==> src/rtl/hilo_muldiv_unit.sv <==
// hilo_muldiv_unit
//   Iterative multiply/divide unit that owns the architectural Hi/Lo pair.
//   Runs MULT/MULTU/MADD/MSUB with one shift-add step per cycle and
//   DIV/DIVU with one restoring shift-subtract step per cycle; MTHI/MTLO
//   write Hi/Lo directly at the accept edge.
//
//   state | meaning
//   IDLE  | waiting for Start; MTHI/MTLO complete here
//   RUN   | one iteration per cycle, WIDTH iterations total
//   FIX   | sign correction, Hi/Lo write-back, Done pulse follows
//
// Ports
//   Clk        system clock, rising edge
//   Reset      synchronous active-low reset
//   Start      request pulse, honoured only while Busy=0
//   Op         0 MULT 1 MULTU 2 MADD 3 MSUB 4 DIV 5 DIVU 6 MTHI 7 MTLO
//   A, B       operands (A also the MTHI/MTLO source)
//   Busy       iterative operation in progress
//   Done       one-cycle pulse after Hi/Lo were updated
//   DivByZero  one-cycle pulse with Done for a divide by zero
//   Hi, Lo     architectural Hi/Lo registers
module hilo_muldiv_unit #(
    parameter int WIDTH = 32,
    parameter int CNT_W = 6
) (
    input  logic             Clk,
    input  logic             Reset,
    input  logic             Start,
    input  logic [2:0]       Op,
    input  logic [WIDTH-1:0] A,
    input  logic [WIDTH-1:0] B,
    output logic             Busy,
    output logic             Done,
    output logic             DivByZero,
    output logic [WIDTH-1:0] Hi,
    output logic [WIDTH-1:0] Lo
);

    localparam logic [2:0] OP_MULT  = 3'd0;
    localparam logic [2:0] OP_MULTU = 3'd1;
    localparam logic [2:0] OP_MADD  = 3'd2;
    localparam logic [2:0] OP_MSUB  = 3'd3;
    localparam logic [2:0] OP_DIV   = 3'd4;
    localparam logic [2:0] OP_DIVU  = 3'd5;
    localparam logic [2:0] OP_MTHI  = 3'd6;
    localparam logic [2:0] OP_MTLO  = 3'd7;

    typedef enum logic [1:0] {
        IDLE = 2'd0,
        RUN  = 2'd1,
        FIX  = 2'd2
    } state_t;

    state_t state, next_state;

    logic               accept_run;
    logic               accept_move;
    logic [2:0]         op_q;
    logic [WIDTH-1:0]   mcand;      // multiplicand, or divisor magnitude
    logic [2*WIDTH-1:0] acc;        // {partial product, multiplier} or {remainder, quotient}
    logic               neg_q;      // product / quotient sign
    logic               neg_r;      // remainder sign (dividend sign)
    logic               b_zero;
    logic [CNT_W-1:0]   counter;
    logic               last_iter;

    logic               in_signed;
    logic               in_div;
    logic               a_neg;
    logic               b_neg;
    logic [WIDTH-1:0]   a_mag;
    logic [WIDTH-1:0]   b_mag;

    logic               is_div;
    logic [WIDTH:0]     mul_sum;
    logic [WIDTH:0]     div_trial;
    logic [2*WIDTH-1:0] acc_next;
    logic [2*WIDTH-1:0] prod;
    logic [WIDTH-1:0]   quot;
    logic [WIDTH-1:0]   rem;
    logic [2*WIDTH-1:0] fix_result;

    assign Busy      = (state != IDLE);
    assign last_iter = (counter == CNT_W'(WIDTH - 1));

    // Operand conditioning at the accept edge
    assign in_signed = (Op == OP_MULT) || (Op == OP_MADD) || (Op == OP_MSUB) || (Op == OP_DIV);
    assign in_div    = (Op == OP_DIV) || (Op == OP_DIVU);
    assign a_neg     = in_signed & A[WIDTH-1];
    assign b_neg     = in_signed & B[WIDTH-1];
    assign a_mag     = a_neg ? -A : A;
    assign b_mag     = b_neg ? -B : B;

    assign is_div    = (op_q == OP_DIV) || (op_q == OP_DIVU);

    always_ff @(posedge Clk) begin
        if (!Reset) begin
            state <= IDLE;
        end else begin
            state <= next_state;
        end
    end

    always_comb begin
        next_state  = state;
        accept_run  = 1'b0;
        accept_move = 1'b0;
        case (state)
            IDLE: begin
                if (Start) begin
                    if ((Op == OP_MTHI) || (Op == OP_MTLO)) begin
                        accept_move = 1'b1;
                    end else begin
                        accept_run = 1'b1;
                        next_state = RUN;
                    end
                end
            end
            RUN: begin
                if (last_iter) begin
                    next_state = FIX;
                end
            end
            FIX:     next_state = IDLE;
            default: next_state = IDLE;
        endcase
    end

    // One iteration step. The divide shifts {rem, quot} left and keeps the
    // subtraction only when it does not borrow (restoring division).
    always_comb begin
        mul_sum   = {1'b0, acc[2*WIDTH-1:WIDTH]} + {1'b0, (acc[0] ? mcand : {WIDTH{1'b0}})};
        div_trial = {acc[2*WIDTH-1:WIDTH], acc[WIDTH-1]} - {1'b0, mcand};
        if (is_div) begin
            if (div_trial[WIDTH]) begin
                acc_next = {acc[2*WIDTH-2:0], 1'b0};
            end else begin
                acc_next = {div_trial[WIDTH-1:0], acc[WIDTH-2:0], 1'b1};
            end
        end else begin
            acc_next = {mul_sum, acc[WIDTH-1:1]};
        end
    end

    // Sign correction and accumulate for the FIX edge
    always_comb begin
        prod = neg_q ? -acc : acc;
        quot = neg_q ? -acc[WIDTH-1:0] : acc[WIDTH-1:0];
        rem  = neg_r ? -acc[2*WIDTH-1:WIDTH] : acc[2*WIDTH-1:WIDTH];
        case (op_q)
            OP_MADD:          fix_result = {Hi, Lo} + prod;
            OP_MSUB:          fix_result = {Hi, Lo} - prod;
            OP_DIV, OP_DIVU:  fix_result = {rem, quot};
            default:          fix_result = prod;
        endcase
    end

    always_ff @(posedge Clk) begin
        if (!Reset) begin
            Hi        <= '0;
            Lo        <= '0;
            Done      <= 1'b0;
            DivByZero <= 1'b0;
            op_q      <= OP_MULT;
            mcand     <= '0;
            acc       <= '0;
            neg_q     <= 1'b0;
            neg_r     <= 1'b0;
            b_zero    <= 1'b0;
            counter   <= '0;
        end else begin
            Done      <= 1'b0;
            DivByZero <= 1'b0;
            if (accept_move) begin
                if (Op == OP_MTHI) begin
                    Hi <= A;
                end else begin
                    Lo <= A;
                end
                Done <= 1'b1;
            end
            if (accept_run) begin
                op_q    <= Op;
                mcand   <= in_div ? b_mag : a_mag;
                acc     <= in_div ? {{WIDTH{1'b0}}, a_mag} : {{WIDTH{1'b0}}, b_mag};
                neg_q   <= a_neg ^ b_neg;
                neg_r   <= a_neg;
                b_zero  <= (B == '0);
                counter <= '0;
            end
            if (state == RUN) begin
                acc     <= acc_next;
                counter <= counter + CNT_W'(1);
            end
            if (state == FIX) begin
                Done <= 1'b1;
                if (is_div && b_zero) begin
                    DivByZero <= 1'b1;
                end else begin
                    {Hi, Lo} <= fix_result;
                end
            end
        end
    end

endmodule
==> config.mk <==
export PLATFORM = asap7
export DESIGN_NAME = hilo_muldiv_unit
export DESIGN_NICKNAME = d
export VERILOG_FILES = /design/src/rtl/hilo_muldiv_unit.sv
export SDC_FILE = /design/constraint.sdc
export NUM_CORES = 1
export LEC_CHECK = 0
export ABC_CLOCK_PERIOD_IN_PS = 1480
export BUFFER_PORTS_ARGS = -buffer_cell BUFx2_ASAP7_75t_R
export CAP_MARGIN = 20
export CORE_MARGIN = 1
export CORE_UTILIZATION = 55
export CORNER = BC
export CTS_CLUSTER_DIAMETER = 20
export DETAILED_ROUTE_END_ITERATION = 6
export GPL_ROUTABILITY_DRIVEN = 0
export GPL_TIMING_DRIVEN = 0
export PLACE_DENSITY_LB_ADDON = 0.08
export SETUP_SLACK_MARGIN = 50.0
export SLEW_MARGIN = 40
export SYNTH_ARGS = -nofsm -noshare
export SYNTH_HDL_FRONTEND = slang
export SYNTH_SLANG_ARGS = --single-unit
==> constraint.sdc <==
# times in ps, capacitances in fF
create_clock -name Clk -period 1480 [get_ports Clk]
set_clock_uncertainty 15 [all_clocks]
set_input_delay 74 -clock Clk [delete_from_list [all_inputs] [get_ports Clk]]
set_output_delay 74 -clock Clk [all_outputs]
set_load 0.5 [all_outputs]
==> out/results.txt, run 1 <==
Non-Filler Instances -> 3736
Overflow after GRT -> 0
post-synth top area share -> 15.40%
number of remaining DRC errors -> 0
setup bufs post-CTS -> 0
worst slew pin tran -> 88.58 ps
DP Area -> 403.0 µm²
DP Wirelength -> 10.80 mm
HP Class -> in2reg
Setup Viol. Count Final -> 0
Area Overhead vs Synth -> 6.541%
syn nets -> 3404
die width -> 28.50 µm
largest net degree at the start of global routing -> 18
worst-path maximum fanout -> 10
Initial Util -> 55.74%
Setup TNS -> 0 ps
ys flop type -> DFFHQNx1
Post-Route WL -> 13.30 mm
Die Footprint -> 812.3 µm²
RSZ-0062 raised after global routing -> false
fraction of registers with async set/reset -> 0%
CP dominant cell by count -> BUFx2
post-layout net count -> 3555
DRT iter0 DRCs -> 968
FF+latch count, synth -> 176
Final period util -> 51.59%
number of port buffers -> 132
Clock Latency Late Sink -> 71 ps
slowest stage cell, crit path -> FAx1
Synth area leader -> XNOR2x2
Max Buffers Root-to-Sink -> 2
Synth Area per Inst -> 0.1160 µm²
register area share after synthesis -> 13.29%
site row count -> 97
pwr dens -> 2192 nW/µm²
CP endpoint kind -> flip-flop
Die Y -> 28.50 µm
CTS tree -> done
Worst EP arrival -> 807 ps
Setup CP Type -> reg2reg
Multi-input gate area -> 305.3 µm²
1st-pass router iterations -> 5
Via Count -> 34.84k
Buf/Inv on CP -> 8
vias in the first global route -> 29.34k
most frequent cells in the layout -> BUFx2 (395), XNOR2x2 (371), AO21x1 (346)
CP Launch Type -> flip-flop
P_leak -> 0.3148 µW
fmax -> 1310 MHz
FF/Latch Area -> 51.32 µm²
fin. max-slew vios -> 0
hold buffer count at CTS -> 0
global-route usage over all layers -> 18.77%
io pins -> 137
Critical Path Max Stage Delay -> 57 ps
min Tclk post-route -> 763.6 ps
setup slack, reg-to-reg -> 716 ps
Crit path max-delay family -> buffers and inverters
Hold Violations, Final -> 0
outcome -> completed
Worst-path clk slew -> 13 ps
routed vias/inst -> 9.327
Cells after Synth -> 3329
total CTS buffers -> 17
CTS Sinks -> 176
leading cell type in the layout, fill and taps excluded -> BUFx2
CTS Root Cell -> BUFx8
CP required -> 1524 ps
Design Area, Final -> 411.5 µm²
Syn. warnings -> 1
first-pass GRT wire length -> 18.56 mm
Layout fillers -> 3795
Slew headroom -> 72.32%
main area contributors after synthesis -> XNOR2x2 (15%), DFFHQNx1 (13%), AO21x1 (7.8%)
Cell Count Post-Placement -> 3704
post-CTS sizing -> 0
share of cells above drive strength 1 -> 49.18%
maximum VDD drop -> 1.109 mV
Antenna diodes -> 0
Cell variety after synth -> 48
Max-Cap Viols -> 0
synthesized area -> 386.3 µm²
mean routed wirelength per cell -> 3.560 µm
H-tree levels -> 4
Core Box Area -> 693.0 µm²
ANT nets after route -> 0
report_power, final:
group	switching [µW]	internal, µW	total [µW]	leakage [µW]
logic	246	217	464	0.278
clock network	95.7	138	234	0.00780
registers	9.21	195	204	0.0288
total	351	551	902	0.315
per-stage QoR:
stage | util [%] | hold WS [ps] | total power, µW | setup slack, ps
4_1_cts | 59.39 | 27.59 | 891.6 | 742.1
5_1_grt | 59.39 | 24.53 | 917.2 | 706.8
6_report | 59.39 | 24.20 | 901.9 | 716.4
3_5_place_dp | 58.15 | 28.31 | 663.8 | 740.1
3_3_place_gp | 58.15 | 27.55 | 660.1 | 742.9
2_1_floorplan | - | 25.70 | 596.2 | 835.8
cells by family after synthesis:
logic type / count (synthesis) / synth area share, %
and+or+nand+nor: 1067 / 25.60
AOI/OAI and AO/OA: 1030 / 30.46
buffers and inverters: 484 / 7.666
xor gates and xnor gates: 458 / 19.02
DFF: 176 / 13.29
adders and majority gates: 114 / 3.967
worst paths after layout:
path / start / end / cells after the start
worst min-delay path: B[31] / b_zero$_SDFFE_PN0P_ / 4
worst max-delay path: acc[0]$_SDFFE_PN0P_ / acc[60]$_SDFFE_PN0P_ / 26
worst max register to register: acc[0]$_SDFFE_PN0P_ / acc[60]$_SDFFE_PN0P_ / 26
worst min register to register: counter[5]$_SDFFE_PN0P_ / state[1]$_SDFFE_PN0P_ / 1
routing by layer:
metal	routed length [µm]	vias to the layer above	GRT usage, %
M1	-	12170	-
M2	4348	18680	42.21
M3	5963	3549	35.56
M4	2258	433	7.710
M5	716	12	6.619
M6	13	0	0
M7	0	-	0
synth_stat cells, drive strengths merged (5+ instances only):
cell type	number
XNOR2	373
AO21	346
BUF	276
INV	208
AND2	194
OA21	188
DFFHQN	176
NOR2	174
OA211	138
OR3	137
NAND2	133
OR2	116
AND3	114
MAJ	109
XOR2	85
AND4	83
AO221	83
AOI21	59
OAI21	46
OR4	45
AND5	33
AO32	31
AOI211	27
AO22	23
NAND3	22
AO222	18
OA22	14
OA31	13
OR5	11
AO31	10
AOI22	7
OAI22	6
AO211	5
FA	5
NOR3	5
layout make-up:
| class | count | share of cell area [%] |
|---|---|---|
| buffer | 276 | 4.985 |
| clock buffer | 21 | 1.616 |
| clock inverter | 11 | 0.4641 |
| inverter | 208 | 2.211 |
| multi-input combinational | 2669 | 74.19 |
| sequential | 176 | 12.47 |
| tap | 243 | 1.722 |
| timing repair buffer | 132 | 2.338 |
registers in the layout, summed over array words and instances, names as in the netlist:
name       cells
acc           64
DivByZero      1
Lo            32
state          2
neg_r          1
counter        6
Hi            32
b_zero         1
mcand         32
Done           1
op_q           3
neg_q          1
worst min-delay path, stage by stage:
cell    delay, ps
BUFx2          17
OR3x1          13
OA21x2         13
NOR2x1          6
Note: power is estimated with default switching activity, not from simulation.
==> inputs of run 2 (changes only) <==
--- a/config.mk
+++ b/config.mk
@@ -5,7 +5,7 @@
 export SDC_FILE = /design/constraint.sdc
 export NUM_CORES = 1
 export LEC_CHECK = 0
-export ABC_CLOCK_PERIOD_IN_PS = 1480
+export ABC_CLOCK_PERIOD_IN_PS = 790
 export BUFFER_PORTS_ARGS = -buffer_cell BUFx2_ASAP7_75t_R
 export CAP_MARGIN = 20
 export CORE_MARGIN = 1
==> constraint.sdc (replaced) <==
# times in ps, capacitances in fF
create_clock -name Clk -period 790 [get_ports Clk]
set_clock_uncertainty 15 [all_clocks]
set_input_delay 39.5 -clock Clk [delete_from_list [all_inputs] [get_ports Clk]]
set_output_delay 39.5 -clock Clk [all_outputs]
set_load 0.5 [all_outputs]
==> run 2 against run 1 <==
Combinational power up 88%. Hold slack got worse by 22 ps. First-iteration DRC count stayed put. Via count up 0.18%. Setup slack got worse by 650 ps. Non-clock buffer count grew 17. Core utilization up 0.19 points. Sequential power up 88%. Highest routed layer unchanged.
==> out/results.txt, run 2 (synthesized netlist as in run 1, its figures left out) <==
Worst EP arrival -> 768 ps (-39 ps)
worst slew pin tran -> 84.15 ps (-4.428 ps)
first-pass GRT wire length -> 18.58 mm (+0.11%)
1st-pass router iterations -> 4 (-1)
Clock Latency Late Sink -> 68 ps (-2 ps)
share of cells above drive strength 1 -> 49.43% (+0.25 points)
Routed M4 length -> 2.171 mm (-3.9%)
Sw Share -> 38.88% (about the same)
fin. max-slew vios -> 0 (unchanged)
number of port buffers -> 132 (unchanged)
M2 WL -> 4.427 mm (+1.8%)
number of remaining DRC errors -> 0 (unchanged)
Antenna diodes -> 0 (unchanged)
final core occ -> 59.58% (+0.19 points)
leading cell type in the layout, fill and taps excluded -> BUFx2
CP Launch Type -> flip-flop
CP required -> 833 ps (-691 ps)
max reg flops -> 64 (unchanged)
Post-Route WL -> 13.32 mm (+0.15%)
CTS Sinks -> 176 (unchanged)
Area Overhead vs Synth -> 6.885%
Power, Total -> 1690 µW (+87%)
Core Box Area -> 693.0 µm² (unchanged)
Pint -> 1032 µW (+87%)
post-layout net count -> 3572 (+0.48%)
vias in the first global route -> 29.38k (+0.13%)
RSZ-0062 raised after global routing -> false
mean routed wirelength per cell -> 3.549 µm (-0.30%)
M3 wire len -> 5.989 mm (+0.44%)
most frequent cells in the layout -> BUFx2 (406), XNOR2x2 (371), AO21x1 (346)
Setup TNS -> 0 ps (unchanged)
total CTS buffers -> 17 (unchanged)
H-tree levels -> 4 (unchanged)
Die Y -> 28.50 µm (unchanged)
routed vias/inst -> 9.301 (-0.28%)
Comb power frac -> 51.5% (about the same)
Die Footprint -> 812.3 µm² (unchanged)
global-route usage over all layers -> 18.79% (about the same)
outcome -> completed
DP Wirelength -> 10.80 mm (unchanged)
Setup CP Type -> reg2reg
Max-Cap Viols -> 0 (unchanged)
clock power share -> 25.9% (about the same)
io pins -> 137 (unchanged)
P_leak -> 0.3160 µW (+0.37%)
CTS tree -> done
pwr dens -> 4093 nW/µm² (+87%)
Initial Util -> 55.74% (unchanged)
Overflow after GRT -> 0 (unchanged)
CTS Root Cell -> BUFx8
largest net degree at the start of global routing -> 18 (unchanged)
worst-path maximum fanout -> 10 (unchanged)
maximum VDD drop -> 2.065 mV (+86%)
Via Count -> 34.91k (+0.18%)
DRT iter0 DRCs -> 968 (unchanged)
die width -> 28.50 µm (unchanged)
largest reg by FF count -> acc
Design Area, Final -> 412.9 µm² (+0.32%)
site row count -> 97 (unchanged)
min Tclk post-route -> 725.4 ps (-38.14 ps)
sequential share of power -> 22.6% (about the same)
Setup Viol. Count Final -> 0 (unchanged)
Hold Violations, Final -> 0 (unchanged)
ANT nets after route -> 0 (unchanged)
CP endpoint kind -> flip-flop
HP Class -> in2reg
Slew headroom -> 73.70% (+1.4 points)
sw power -> 657.0 µW (+87%)
Max Buffers Root-to-Sink -> 2 (unchanged)
fmax -> 1378 MHz (+5.3%)
DP Area -> 403.0 µm² (unchanged)
Worst-path clk slew -> 13 ps (about the same)
Final period util -> 91.83% (+40 points)
Layout fillers -> 3783 (-0.32%)
-- run 2: cell types whose count changed in the layout (fill, tap and decap cells not counted), sizes merged --
cell	before	now
BUF	429	446
-- run 2: repair_timing --
item	in CTS	in global routing
hold endpoints to repair	12	5
gates resized for setup	0	2
setup endpoints to repair	0	5
hold buffers	8	5
setup buffers	0	4
-- run 2: worst paths after layout --
path | end | from | cells after the start | slack, ps
worst max-delay path | acc[62]$_SDFFE_PN0P_ | acc[0]$_SDFFE_PN0P_ | 27 | 65
worst min-delay path | acc[16]$_SDFFE_PN0P_ | B[16] | 4 | 2
worst max register to register | acc[62]$_SDFFE_PN0P_ | acc[0]$_SDFFE_PN0P_ | 27 | 65
worst min register to register | state[1]$_SDFFE_PN0P_ | counter[5]$_SDFFE_PN0P_ | 1 | 29
-- run 2: cell type report --
| type | instances | area, µm² | share of cell area (%) |
|---|---|---|---|
| inverters | 208 | 9.098 | 2.204 |
| flip-flops and latches | 176 | 51.32 | 12.43 |
| well taps | 243 | 7.086 | 1.716 |
| repair buffers | 149 | 10.92 | 2.645 |
| clock inverters | 11 | 1.910 | 0.4626 |
| multi-input cells | 2669 | 305.3 | 73.96 |
| plain buffers | 276 | 20.54 | 4.976 |
| clock buffers | 21 | 6.648 | 1.610 |
-- run 2: metrics by stage --
stage,std cells,hold WS [ps],worst slack [ps]
after floorplan,3329,25.70,145.8
after global placement,3704,27.55,52.89
after detailed placement,3704,28.31,50.10
after CTS,3744,0.02759,52.08
after global routing,3753,0.5370,55.15
final,3753,2.277,64.55
-- run 2: power groups by stage --
stage               Sequential, µW  Combinational [µW]  Clock [µW]
finish                         383                 870         437
detailed placement             393                 851           0
CTS                            382                 854         435
global route                   383                 888         449
global placement               392                 844           0
floorplan                      389                 727           0
-- run 2: critical path, cell delays in order (launching register included) --
cell and delay, ps:
DFFHQNx1 37, BUFx2 22, BUFx2 27, BUFx2 33, BUFx2 32, BUFx2 33, BUFx3 30, BUFx2 32
BUFx3 28, OR3x1 33, FAx1 35, FAx1 20, BUFx3 22, NAND2x1 8, AO32x1 18, AO22x1 23
AO21x1 19, AO21x1 20, AOI21x1 16, OR4x1 26, OA21x2 18, OAI22x1 20, AOI22x1 19, OA22x2 24
OA22x2 19, XNOR2x2 19, AO32x1 22, AO21x1 16
-- run 2: layer usage --
metal | vias to the layer above | share of wire, % | GRT usage [%]
M7 | - | 0 | 0
M6 | 0 | 0.18 | 0
M5 | 17 | 5.3 | 6.619
M4 | 401 | 16 | 7.682
M3 | 3478 | 45 | 35.62
M2 | 18800 | 33 | 42.24
M1 | 12210 | - | -
==> inputs of run 3 (changes only) <==
--- a/config.mk
+++ b/config.mk
@@ -11,11 +11,13 @@
 export CORE_MARGIN = 1
 export CORE_UTILIZATION = 55
 export CORNER = BC
+export CTS_BUF_LIST = BUFx4_ASAP7_75t_R BUFx8_ASAP7_75t_R
 export CTS_CLUSTER_DIAMETER = 20
 export DETAILED_ROUTE_END_ITERATION = 6
 export GPL_ROUTABILITY_DRIVEN = 0
 export GPL_TIMING_DRIVEN = 0
 export PLACE_DENSITY_LB_ADDON = 0.08
+export REMOVE_ABC_BUFFERS = 1
 export SETUP_SLACK_MARGIN = 50.0
 export SLEW_MARGIN = 40
 export SYNTH_ARGS = -nofsm -noshare
==> run 3 against run 2 <==
Design area shrank 3.6%. Cell count down 6.8%. Non-clock buffer count shrank 255. Core utilization decreased by 2.2 points. Largest power group unchanged. Total power decreased by 10%. Combinational power is 11% lower. Die area stayed put. Sequential power up 12%. Setup slack gained 16 ps. Flip-flop and latch count unchanged. Clock-buffer cell count decreased by 4. Sequential share of layout area grew 0.48 points.
==> out/results.txt, run 3 (synthesized netlist as in run 1, its figures left out) <==
fmax -> 1409 MHz (+2.2%)
mean routed wirelength per cell -> 3.297 µm (-7.1%)
H-tree levels -> 4 (unchanged)
largest reg by FF count -> acc
pwr dens -> 3803 nW/µm² (-7.1%)
Setup Viol. Count Final -> 0 (unchanged)
Setup CP Type -> reg2reg
CP endpoint kind -> flip-flop
Antenna diodes -> 0 (unchanged)
Clock Latency Late Sink -> 59 ps (-9 ps)
1st-pass router iterations -> 5 (+1)
post-CTS sizing -> 0 (unchanged)
Worst EP arrival -> 745 ps (-24 ps)
largest net degree at the start of global routing -> 68 (+50)
Non-Filler Instances -> 3498 (-6.8%)
worst-path maximum fanout -> 39 (+29)
site row count -> 97 (unchanged)
CTS tree -> done
hold path startpoint -> B[8]
leading cell type in the layout, fill and taps excluded -> XNOR2x2
global-route usage over all layers -> 16.24% (-2.5 points)
CTS Sinks -> 176 (unchanged)
number of remaining DRC errors -> 0 (unchanged)
P_leak -> 0.3027 µW (-4.2%)
Cell Count Post-Placement -> 3452 (-6.8%)
Final period util -> 89.81% (-2.0 points)
min Tclk post-route -> 709.5 ps (-15.93 ps)
Via Count -> 32.72k (-6.3%)
post-layout net count -> 3317 (-7.1%)
number of port buffers -> 136 (+3.0%)
Hold Path Depth -> 4 (unchanged)
most frequent cells in the layout -> XNOR2x2 (371), AO21x1 (346), INVx1 (206)
HP Class -> in2reg
Area Overhead vs Synth -> 3.016%
Layout fillers -> 3821 (+1.0%)
fin. max-slew vios -> 0 (unchanged)
Die Y -> 28.50 µm (unchanged)
die width -> 28.50 µm (unchanged)
Hold Violations, Final -> 0 (unchanged)
DP Wirelength -> 8.797 mm (-19%)
routed vias/inst -> 9.353 (+0.56%)
Core Box Area -> 693.0 µm² (unchanged)
Worst-path clk slew -> 18 ps (+5 ps)
reg2reg path depth -> 15 (-44%)
Initial Util -> 55.74% (unchanged)
CP required -> 825 ps (-8 ps)
Max Buffers Root-to-Sink -> 2 (unchanged)
Setup TNS -> 0 ps (unchanged)
Die Footprint -> 812.3 µm² (unchanged)
crit path from -> op_q[2]$_SDFFE_PN0P_
maximum VDD drop -> 1.598 mV (-23%)
worst slew pin tran -> 188.1 ps (+103.9 ps)
Post-Route WL -> 11.53 mm (-13%)
max reg flops -> 64 (unchanged)
total CTS buffers -> 17 (unchanged)
RR Startpoint -> op_q[2]$_SDFFE_PN0P_
Slew headroom -> 41.23% (-32 points)
first-pass GRT wire length -> 16.56 mm (-11%)
share of cells above drive strength 1 -> 45.75% (-3.7 points)
ANT nets after route -> 0 (unchanged)
Overflow after GRT -> 0 (unchanged)
vias in the first global route -> 28.01k (-4.7%)
DRT iter0 DRCs -> 935 (-3.4%)
RSZ-0062 raised after global routing -> false
CP Launch Type -> flip-flop
Max-Cap Viols -> 0 (unchanged)
outcome -> completed
io pins -> 137 (unchanged)
CTS Root Cell -> BUFx8
## run 3: changes by cell type in the layout (fill, tap and decap cells not counted), sizes merged
cell and delta:
BUF -259, INV -4, CKINVDC +8
## run 3: layout make-up
class                   instances  area, µm²  share of cell area [%]
clock buffers                  17      2.974                  0.7475
clock inverters                15      4.505                   1.132
inverters                     208      9.142                   2.297
multi-input cells            2669      305.7                   76.82
flip-flops and latches        176      51.38                   12.91
well taps                     243      7.086                   1.781
repair buffers                170      17.13                   4.305
## run 3: timing repair
item / in CTS / in global routing
endpoints found under the hold margin: 7 / 0
hold buffers: 6 / 0
setup endpoints to repair: 0 / 0
setup buffers: 0 / 0
## run 3: final timing paths
path / endpoint / slack (ps)
worst max-delay path: Hi[30]$_SDFF_PN0_ / 80
worst min-delay path: acc[8]$_SDFFE_PN0P_ / 5
worst max register to register: Hi[30]$_SDFF_PN0_ / 80
worst min register to register: mcand[1]$_SDFFE_PN0P_ / 28
## run 3: power by group
group / switching, µW / internal [µW] / leakage, µW
registers: 64.3 / 363 / 0.0289
clock network: 187 / 123 / 0.00463
logic: 382 / 393 / 0.269
total: 633 / 880 / 0.303
## run 3: stage by stage
stage	power, µW	hold slack [ps]	setup WS, ps	area (µm²)	utilization (%)
3_5_place_dp	1198	28.13	94.92	388.5	56.06
4_1_cts	1498	0.7394	96.72	396.4	57.20
5_1_grt	1546	0.6412	76.47	397.9	57.42
6_report	1513	5.368	80.48	397.9	57.42
2_1_floorplan	1083	20.39	12.00	365.8	-
3_3_place_gp	1194	27.52	-147.3	382.8	55.23
## run 3: critical path: stages (launching register included)
cell and delay, ps:
DFFHQNx1 77, INVx1 94, OR4x2 99, AND2x2 62, OR2x2 34, XOR2x2 34
XNOR2x2 35, OR3x1 27, OR4x1 27, OA211x2 28, OA31x2 24, OA21x2 23
OR4x1 26, OA211x2 28, XOR2x2 25, AO22x2 16
## run 3: layer usage
layer | track usage, % | wire (µm)
M4 | 3.801 | 1348
M7 | 0 | 10
M5 | 3.266 | 320
M6 | 0 | 0
M2 | 36.64 | 4038
M3 | 34.67 | 5816
